==> src/rtl/univ_shift_reg.sv <==
// Universal shift register (hold / shift right / shift left / load, optional rotate) with serialisation counter.
// One-cycle latency on every update; no backpressure, En=0 stalls all state and suppresses Done.
module univ_shift_reg #(
    parameter int              WIDTH     = 8,
    parameter logic [WIDTH-1:0] RESET_VAL = '0,
    localparam int             CW        = $clog2(WIDTH + 1)
) (
    input  logic             Clk,
    input  logic             Rst_n,
    input  logic             En,
    input  logic [1:0]       Mode,
    input  logic             Rot,
    input  logic             Sin,
    input  logic [WIDTH-1:0] Din,
    output logic [WIDTH-1:0] Q,
    output logic             Sout_r,
    output logic             Sout_l,
    output logic [CW-1:0]    Cnt,
    output logic             Done
);

    localparam logic [1:0] MODE_HOLD = 2'b00;
    localparam logic [1:0] MODE_SHR  = 2'b01;
    localparam logic [1:0] MODE_SHL  = 2'b10;
    localparam logic [1:0] MODE_LOAD = 2'b11;

    localparam logic [CW-1:0] CNT_MAX  = CW'(WIDTH);
    localparam logic [CW-1:0] CNT_LAST = CW'(WIDTH - 1);

    logic [WIDTH-1:0] q_q, q_d;
    logic [CW-1:0]    cnt_q, cnt_d;
    logic             done_q, done_d;
    logic             fill;
    logic             shifting;

    always_comb begin
        q_d      = q_q;
        cnt_d    = cnt_q;
        done_d   = 1'b0;
        fill     = 1'b0;
        shifting = 1'b0;

        if (En) begin
            case (Mode)
                MODE_HOLD: ;
                MODE_SHR: begin
                    fill     = Rot ? q_q[0] : Sin;
                    q_d      = {fill, q_q[WIDTH-1:1]};
                    shifting = 1'b1;
                end
                MODE_SHL: begin
                    fill     = Rot ? q_q[WIDTH-1] : Sin;
                    q_d      = {q_q[WIDTH-2:0], fill};
                    shifting = 1'b1;
                end
                MODE_LOAD: begin
                    q_d   = Din;
                    cnt_d = '0;
                end
                default: ;
            endcase
        end

        // Rotation wraps modulo WIDTH; plain shifts saturate once the word has fully left.
        if (shifting) begin
            if (Rot) begin
                if (cnt_q == CNT_MAX) begin
                    cnt_d = CW'(1);
                end else if (cnt_q == CNT_LAST) begin
                    cnt_d  = '0;
                    done_d = 1'b1;
                end else begin
                    cnt_d = cnt_q + 1'b1;
                end
            end else if (cnt_q != CNT_MAX) begin
                cnt_d  = cnt_q + 1'b1;
                done_d = (cnt_q == CNT_LAST);
            end
        end
    end

    always_ff @(posedge Clk or negedge Rst_n) begin
        if (!Rst_n) begin
            q_q    <= RESET_VAL;
            cnt_q  <= '0;
            done_q <= 1'b0;
        end else begin
            q_q    <= q_d;
            cnt_q  <= cnt_d;
            done_q <= done_d;
        end
    end

    assign Q      = q_q;
    assign Sout_r = q_q[0];
    assign Sout_l = q_q[WIDTH-1];
    assign Cnt    = cnt_q;
    assign Done   = done_q;

endmodule

==> config.mk <==
export PLATFORM = asap7
export DESIGN_NAME = univ_shift_reg
export DESIGN_NICKNAME = d
export VERILOG_FILES = /design/src/rtl/univ_shift_reg.sv
export SDC_FILE = /design/constraint.sdc
export NUM_CORES = 1
export LEC_CHECK = 0
export ABC_AREA = 1
export BUFFER_PORTS_ARGS = -buffer_cell BUFx4_ASAP7_75t_R
export CORE_UTILIZATION = 52
export CORNER = TC
export DETAILED_ROUTE_END_ITERATION = 8
export PLACE_DENSITY = 0.8
export SLEW_MARGIN = 20
export SYNTH_ARGS = -nofsm -noshare
export SYNTH_HDL_FRONTEND = slang
export SYNTH_SLANG_ARGS = --single-unit
==> constraint.sdc <==
# times in ps, capacitances in fF
create_clock -name Clk -period 230 [get_ports Clk]
set_input_delay 34.5 -clock Clk [delete_from_list [all_inputs] [get_ports Clk]]
set_output_delay 34.5 -clock Clk [all_outputs]
set_load 5 [all_outputs]
==> results.toml, run 1 <==
[sta]
tightest_slew_ps = 64.3
timing.slew.headroom = 0.799
finalCritPeriodShare = 0.956
rsz0062_at_grt = "no"
fmax_mhz = 4550
hold_violations = 0
finalCriticalPeriod_ps = 220
finalMaxSlewViolations = 0
timing.hold.ws_ps = 5.86
finalClockSkew_ps = 2.42
finalSetupTns_ps = 0
setup_viol = 0

[synth]
syn_area_um2 = 13.5
synth_area_leaders = "DFFASRHQNx1 (36%), AOI22x1 (8.6%), OA21x2 (8.3%), NAND2x1 (7.1%), INVx1 (6.8%)"
syn_inst = 106
synth-seq-area-share = 0.364
ys_ff_latch = 13
synth_cell_types = 20
yosysTopAreaCellShare = 0.364
yosysWarnings = 1
syn_avg_cell_area_um2 = 0.128
yosysTopAreaCell = "DFFASRHQNx1"

[clock_tree]
worstSkewPairLatency_ps = 41
cts_sinks = 13
htreeDepth = 1
cts_buffer_depth = 2
cts_root_buffer = "BUFx2"
ctsResizeCount = 0
numCtsBuffers = 3
tritoncts = "built"
cts_setup_buffers = 0
ctsHoldBuffers = 1
path_clk_slew_ps = 24

[worst_setup_path]
required_ps = 196
crit_family = "flip-flops"
cp.buffers_inverters = 3
critPathKind = "reg -> out"
endpoint_kind = "output pin"
slowest_stage = "DFFASRHQNx1"
path_max_fanout = 4
worst_setup_path_start_kind = "flip-flop"
crit_chain = "BUFx3 > INVx1 > BUFx4"
critical-path-max-stage-delay_ps = 74
cp.arrival_ps = 185

[power_and_ir_drop]
pwr-share-clk = 0.141
leakage_nw = 12.6
power_density_nw_per_um2 = 15600
internal_power_uw = 161
ir_drop_v = 0.00863
combPwrFrac = 0.533
p_sw_uw = 121
seqPwrFrac = 0.326
switching_share = 0.429

[layout]
antenna_cells = 0
fill_cells = 141
drive_above_1_share = 0.385
nNetsFinal = 164
layout_commonest_cell = "BUFx4"
final_cell_mix = "BUFx4 (29), INVx1 (21), DFFASRHQNx1 (13), TIEHIx1 (13)"
area_growth_pct = 33.0

[floorplan]
die_x_um = 7.10
dieArea_um2 = 50.5
fp.coreArea_um2 = 24.7
io_pins = 30
die_h_um = 7.10
num_rows = 18
initial_core_util = 0.549

[global_route]
grt_max_degree = 14
grt_usage = 0.0669
grt_pass1_vias = 987
grt_remaining_overflow = 0
grt_pass1_wl_um = 426

[detailed_routing]
wl_m4_um = 27
drt_wl_total_um = 255
drt.antenna.violating_nets = 0
wl_m3_um = 115
m2_length_um = 94
firstDrtPassIters = 2
routedWlPerCell_um = 1.39
via_per_inst = 5.59
via_count = 1029
drcViolationCount = 0
drt-initial-drc-count = 11

[outcome]
status = "finished clean"

[placement]
portBuffers = 29
gp_congestion = 0.498
hpwlAfterDp_um = 215

[flow_run]
drv_cap = 0

[worst_hold_path]
min_path_type = "in -> async"
==> Yosys cell counts <==
cell type and number:
AOI21x1 6, TIEHIx1 1, NOR2x1 6, AOI22x1 8, AND3x1 2, BUFx3 1, BUFx2 3, AOI211x1 2
BUFx6f 2, NOR3x1 1, OA21x2 11, OAI21x1 6, AND2x2 4, INVx1 21, DFFASRHQNx1 13, AO22x1 2
XOR2x2 2, NAND2x1 11, INVx2 3, OR2x2 1
==> worst paths after layout <==
| path | to | start | slack (ps) | depth (start not counted) |
|---|---|---|---|---|
| min | Q[3] | Rst_n | 6 | 2 |
| max reg2reg | Cnt[3] | Cnt[1] | 49 | 5 |
| max in group asynchronous | Q[0] | Rst_n | 209 | 2 |
| max | Cnt[0] | Cnt[0] | 10 | 3 |
| min in group Clk | Cnt[0] | Rot | 23 | 3 |
| min reg2reg | Q[5] | Q[5] | 58 | 1 |
==> power by group through the flow <==
stage	clock, mW	combinational [mW]	sequential [mW]
floorplan	0	0.111	0.0909
global placement	0	0.150	0.0929
detailed placement	0	0.151	0.0936
CTS	0.0402	0.151	0.0918
global route	0.0424	0.157	0.0929
finish	0.0397	0.150	0.0918
==> area by class of cell <==
class,instances,area [µm²],share of cell area
multi-input cells,62,6.88,0.382
flip-flops and latches,13,4.93,0.273
repair buffers,32,3.21,0.178
inverters,24,1.09,0.0607
well taps,36,1.05,0.0583
tie cells,13,0.569,0.0316
clock buffers,4,0.292,0.0162
==> state kept, by name (all words and copies together) (netlist names) <==
name / cells
Done: 1
Cnt: 4
Q: 8
==> metrics by stage <==
step                utilization  setup WS (ps)  instances  power (mW)  instance area [µm²]
finish                    0.730           10.1        184       0.282                 18.0
CTS                       0.730           8.69        184       0.283                 18.0
global placement          0.716           35.0        179       0.243                 17.7
global route              0.730           3.61        184       0.292                 18.0
detailed placement        0.716           29.9        179       0.244                 17.7
floorplan                     -           44.9        118       0.201                 14.1
==> metal layers <==
metal | track usage | share of wire | up-vias
M3 | 0.122 | 0.45 | 64
M5 | 0.0358 | 0.067 | 0
M6 | 0 | 0 | 0
M2 | 0.147 | 0.37 | 538
M1 | - | - | 407
M4 | 0.0259 | 0.11 | 20
M7 | 0 | 0 | -
==> cell families (layout without fill, tap and decap cells) <==
logic type / Yosys count / in the layout / synth area share
xor+xnor: 2 / 2 / 0.0237
simple gates: 25 / 25 / 0.167
compound gates: 35 / 35 / 0.318
buf+inv: 30 / 60 / 0.125
other cells: 1 / 13 / 0.00323
flops: 13 / 13 / 0.364
==> worst reg2reg max path: cells and delay by family, from the launching register on <==
| family | cells | stage delay [ps] |
|---|---|---|
| AOI/OAI and AO/OA | 2 | 26 |
| and+or+nand+nor | 3 | 62 |
| DFF | 1 | 78 |
Note: power is estimated with default switching activity, not from simulation.
==> run 2, diff against run 1 <==
--- a/config.mk
+++ b/config.mk
@@ -6,11 +6,13 @@
 export NUM_CORES = 1
 export LEC_CHECK = 0
 export ABC_AREA = 1
+export ABC_CLOCK_PERIOD_IN_PS = 230
 export BUFFER_PORTS_ARGS = -buffer_cell BUFx4_ASAP7_75t_R
 export CORE_UTILIZATION = 52
 export CORNER = TC
 export DETAILED_ROUTE_END_ITERATION = 8
 export PLACE_DENSITY = 0.8
+export REMOVE_ABC_BUFFERS = 1
 export SLEW_MARGIN = 20
 export SYNTH_ARGS = -nofsm -noshare
 export SYNTH_HDL_FRONTEND = slang
==> run 2 against run 1 <==
Compared with the run above: register-to-register slack hardly changed; maximum frequency is 0.49% lower; first-iteration DRC count is 55% lower; non-clock buffer count is 1 higher; clock power hardly changed; via count is 4.9% higher; utilization is 0.35 points higher; critical path type unchanged.
==> results.toml, run 2 (same netlist as run 1, synthesis figures left out) <==
[sta]
finalClockSkew_ps = 2.77
finalSetupTns_ps = 0
timing.slew.headroom = 0.788
tightest_slew_ps = 67.8
finalCriticalPeriod_ps = 221
timing.hold.ws_ps = 4.42
rsz0062_at_grt = "no"
fmax_mhz = 4530
setup_viol = 0
hold_violations = 0
finalCritPeriodShare = 0.961
finalMaxSlewViolations = 0

[layout]
antenna_cells = 0
fill_cells = 147
area_growth_pct = 33.7
drive_above_1_share = 0.389
largest_register_ffs = 8
final_cell_mix = "BUFx4 (29), INVx1 (21), DFFASRHQNx1 (13), TIEHIx1 (13)"
instances_no_fill = 185
finish.utilization = 0.734
nNetsFinal = 165
layout_commonest_cell = "BUFx4"

[worst_setup_path]
critPathKind = "reg -> out"
endpoint_kind = "output pin"
cp.arrival_ps = 186
required_ps = 196
worst_setup_path_start_kind = "flip-flop"
path_max_fanout = 4

[floorplan]
dieArea_um2 = 50.5
fp.coreArea_um2 = 24.7
io_pins = 30
die_x_um = 7.10
initial_core_util = 0.549
num_rows = 18
die_h_um = 7.10

[worst_hold_path]
min_path_type = "in -> async"

[clock_tree]
ctsResizeCount = 0
path_clk_slew_ps = 25
worstSkewPairLatency_ps = 42
ctsHoldBuffers = 1
tritoncts = "built"
cts_buffer_depth = 2
numCtsBuffers = 3
cts_sinks = 13
cts_setup_buffers = 0
cts_root_buffer = "BUFx2"
htreeDepth = 1

[flow_run]
drv_cap = 0

[detailed_routing]
via_count = 1079
drcViolationCount = 0
drt-initial-drc-count = 5
drt.antenna.violating_nets = 0
routedWlPerCell_um = 1.46
firstDrtPassIters = 2
via_per_inst = 5.83
drt_wl_total_um = 271

[power_and_ir_drop]
switching_share = 0.429
ir_drop_v = 0.00768
finalPower_uw = 282
pwr-share-clk = 0.141
internal_power_uw = 161
seqPwrFrac = 0.327
power_density_nw_per_um2 = 15600
combPwrFrac = 0.533
p_sw_uw = 121
leakage_nw = 12.7

[placement]
place_inst = 180
hpwlAfterDp_um = 226
gp_congestion = 0.484
portBuffers = 29

[global_route]
grt_usage = 0.0722
grt_pass1_vias = 1085
grt_max_degree = 14
grt_pass1_wl_um = 459
grt_remaining_overflow = 0

[outcome]
status = "finished clean"
run 2: metal layers:
layer,GRT usage,vias to the layer above,wire (µm)
M5,0.0333,0,16
M7,0,-,0
M2,0.144,581,92
M3,0.148,63,135
M4,0.0284,26,27
M6,0,0,0
M1,-,409,-
run 2: worst paths after layout:
check	depth (start not counted)	slack (ps)	startpoint	to
worst max-delay path	3	9	Cnt[0]	Cnt[0]
worst min-delay path	2	4	Rst_n	Q[3]
worst max register to register	5	47	Cnt[1]	Cnt[3]
worst min register to register	1	58	Q[5]	Q[5]
max in group asynchronous	2	208	Rst_n	Done
min in group Clk	3	24	Rot	Cnt[0]
run 2: worst max-delay path, stage by stage, from the launching register on:
cell,delay [ps]
DFFASRHQNx1,74
BUFx3,32
INVx1,10
BUFx4,28
run 2: metrics by stage:
stage               setup slack [ps]  instance area (µm²)
floorplan                       36.2                 13.5
global placement                32.7                 17.7
detailed placement              28.0                 17.7
CTS                             9.15                 18.1
global route                    3.31                 18.1
finish                          9.05                 18.1
run 2: layout make-up:
| cell class | instances | area [µm²] | share of cell area |
|---|---|---|---|
| tie cells | 13 | 0.569 | 0.0314 |
| flip-flops and latches | 13 | 4.93 | 0.272 |
| clock buffers | 4 | 0.292 | 0.0161 |
| multi-input cells | 62 | 6.88 | 0.380 |
| inverters | 24 | 1.09 | 0.0604 |
| well taps | 36 | 1.05 | 0.0580 |
| repair buffers | 33 | 3.30 | 0.182 |
run 2: power groups by stage:
stage / combinational, mW / sequential (mW) / clock, mW
CTS: 0.151 / 0.0922 / 0.0399
detailed placement: 0.151 / 0.0940 / 0
finish: 0.150 / 0.0922 / 0.0398
global placement: 0.149 / 0.0937 / 0
global route: 0.156 / 0.0934 / 0.0426
floorplan: 0.102 / 0.0937 / 0
==> run 3, diff against run 2 <==
--- a/config.mk
+++ b/config.mk
@@ -13,6 +13,7 @@
 export DETAILED_ROUTE_END_ITERATION = 8
 export PLACE_DENSITY = 0.8
 export REMOVE_ABC_BUFFERS = 1
+export SETUP_SLACK_MARGIN = 20.0
 export SLEW_MARGIN = 20
 export SYNTH_ARGS = -nofsm -noshare
 export SYNTH_HDL_FRONTEND = slang
==> run 3 against run 2 <==
Compared with the run above: worst hold slack improved by 0.26 ps; utilization increased by 3.8 points; global-route usage increased by 0.058 points; design area increased by 5.2%; non-clock buffer count increased by 10; clock-buffer cell count unchanged; first-iteration DRC count unchanged; via count increased by 0.74%; power increased by 9.0%; routed wire length increased by 4.8%.
==> results.toml, run 3 (same netlist as run 1, synthesis figures left out) <==
[floorplan]
die_h_um = 7.10
initial_core_util = 0.549
num_rows = 18
dieArea_um2 = 50.5
fp.coreArea_um2 = 24.7
die_x_um = 7.10
io_pins = 30

[global_route]
grt_remaining_overflow = 0
grt_pass1_wl_um = 461
grt_max_degree = 14
grt_pass1_vias = 1086
grt_usage = 0.0728

[power_and_ir_drop]
internal_power_uw = 180
p_sw_uw = 128
seqPwrFrac = 0.295
combPwrFrac = 0.577
switching_share = 0.415
leakage_nw = 13.9
power_density_nw_per_um2 = 16100
ir_drop_v = 0.00820
pwr-share-clk = 0.128

[sta]
finalClockSkew_ps = 3.09
hold_violations = 0
finalCritPeriodShare = 0.882
timing.slew.headroom = 0.784
finalCriticalPeriod_ps = 203
finalSetupTns_ps = 0
rsz0062_at_grt = "no"
setup_viol = 0
timing.hold.ws_ps = 4.69
tightest_slew_ps = 69.2
finalMaxSlewViolations = 0
fmax_mhz = 4930

[worst_setup_path]
crit_family = "flip-flops"
cp.arrival_ps = 168
endpoint_kind = "output pin"
path_max_fanout = 5
crit_chain = "INVx2 > BUFx4"
reg2reg_from = "Cnt[1]"
required_ps = 196
critPathKind = "reg -> out"
cp.buffers_inverters = 2
slowest_stage = "DFFASRHQNx1"
reg2reg_depth = 6
worst_setup_path_start_kind = "flip-flop"
critical-path-max-stage-delay_ps = 69
r2r_end = "Cnt[3]"
r2r_slack_ps = 38

[layout]
drive_above_1_share = 0.453
nNetsFinal = 175
largest_register_ffs = 8
instances_no_fill = 195
finish.utilization = 0.772
area_growth_pct = 40.7
layout_commonest_cell = "BUFx4"
final_cell_mix = "BUFx4 (28), INVx1 (17), DFFASRHQNx1 (13), TIEHIx1 (13), BUFx3 (13)"
antenna_cells = 0

[flow_run]
drv_cap = 0

[clock_tree]
tritoncts = "built"
cts_buffer_depth = 2
cts_sinks = 13
htreeDepth = 1
path_clk_slew_ps = 25
worstSkewPairLatency_ps = 42
numCtsBuffers = 3
cts_root_buffer = "BUFx2"

[detailed_routing]
firstDrtPassIters = 2
via_per_inst = 5.57
drt_wl_total_um = 284
drcViolationCount = 0
drt.antenna.violating_nets = 0
routedWlPerCell_um = 1.46
via_count = 1087
drt-initial-drc-count = 5

[outcome]
status = "finished clean"

[placement]
portBuffers = 29
hpwlAfterDp_um = 226
place_inst = 180
gp_congestion = 0.484

[worst_hold_path]
min_path_type = "in -> async"
## run 3: cell types whose count changed in the layout (fill, tap and decap cells not counted)
cell	change
INVx1	-4
BUFx4	-1
BUFx3	+10
INVx2	+4
BUFx4f	+1
## run 3: timing repair
item                                   CTS  global route
endpoints found under the hold margin   13             0
setup buffers                            1             9
setup endpoints to repair                4            10
hold buffers                             1             0
gates resized for setup                  2             3
gates cloned                             0             0
## run 3: worst max path at each step
stage	start	endpoint	slack (ps)	cells after the start
after floorplan	Mode[0]	Q[1]	36	4
after global placement	Mode[1]	Q[7]	33	5
after detailed placement	Mode[1]	Q[7]	28	5
after CTS	Cnt[0]	Cnt[0]	21	3
after global routing	Cnt[2]	Cnt[2]	20	2
final	Cnt[2]	Cnt[2]	27	2
## run 3: power groups by stage
stage | Clock [mW] | Sequential [mW] | Combinational (mW)
2_1_floorplan | 0 | 0.0937 | 0.102
3_3_place_gp | 0 | 0.0937 | 0.149
3_5_place_dp | 0 | 0.0940 | 0.151
4_1_cts | 0.0399 | 0.0923 | 0.154
5_1_grt | 0.0430 | 0.0919 | 0.184
6_report | 0.0394 | 0.0909 | 0.177
## run 3: area by class of cell
| class | count | area (µm²) |
|---|---|---|
| tap | 36 | 1.05 |
| inverter | 24 | 1.15 |
| fill | 145 | 5.61 |
| timing repair buffer | 43 | 4.18 |
| clock buffer | 4 | 0.292 |
| sequential | 13 | 4.93 |
| tie | 13 | 0.569 |
| multi-input combinational | 62 | 6.88 |
## run 3: layer usage
| layer | vias to the layer above | routed length, µm | global-route usage |
|---|---|---|---|
| M2 | 568 | 93 | 0.144 |
| M7 | - | 0 | 0 |
| M4 | 27 | 25 | 0.0284 |
| M3 | 63 | 149 | 0.148 |
| M1 | 429 | - | - |
| M6 | 0 | 0 | 0 |
| M5 | 0 | 16 | 0.0358 |
## run 3: worst register-to-register path, stage delays in order, from the launching register on
cell and delay, ps:
DFFASRHQNx1 73, BUFx3 27, NOR2x1 19, NAND2x1 15
NOR2x1 17, AOI21x1 13, OAI21x1 14
## run 3: metrics by stage
| stage | setup WS, ps | total power, mW | area, µm² |
|---|---|---|---|
| final | 27.2 | 0.308 | 19.1 |
| after CTS | 21.2 | 0.286 | 18.2 |
| after global routing | 19.7 | 0.319 | 19.1 |
| after floorplan | 36.2 | 0.195 | 13.5 |
| after detailed placement | 28.0 | 0.245 | 17.7 |
| after global placement | 32.7 | 0.243 | 17.7 |
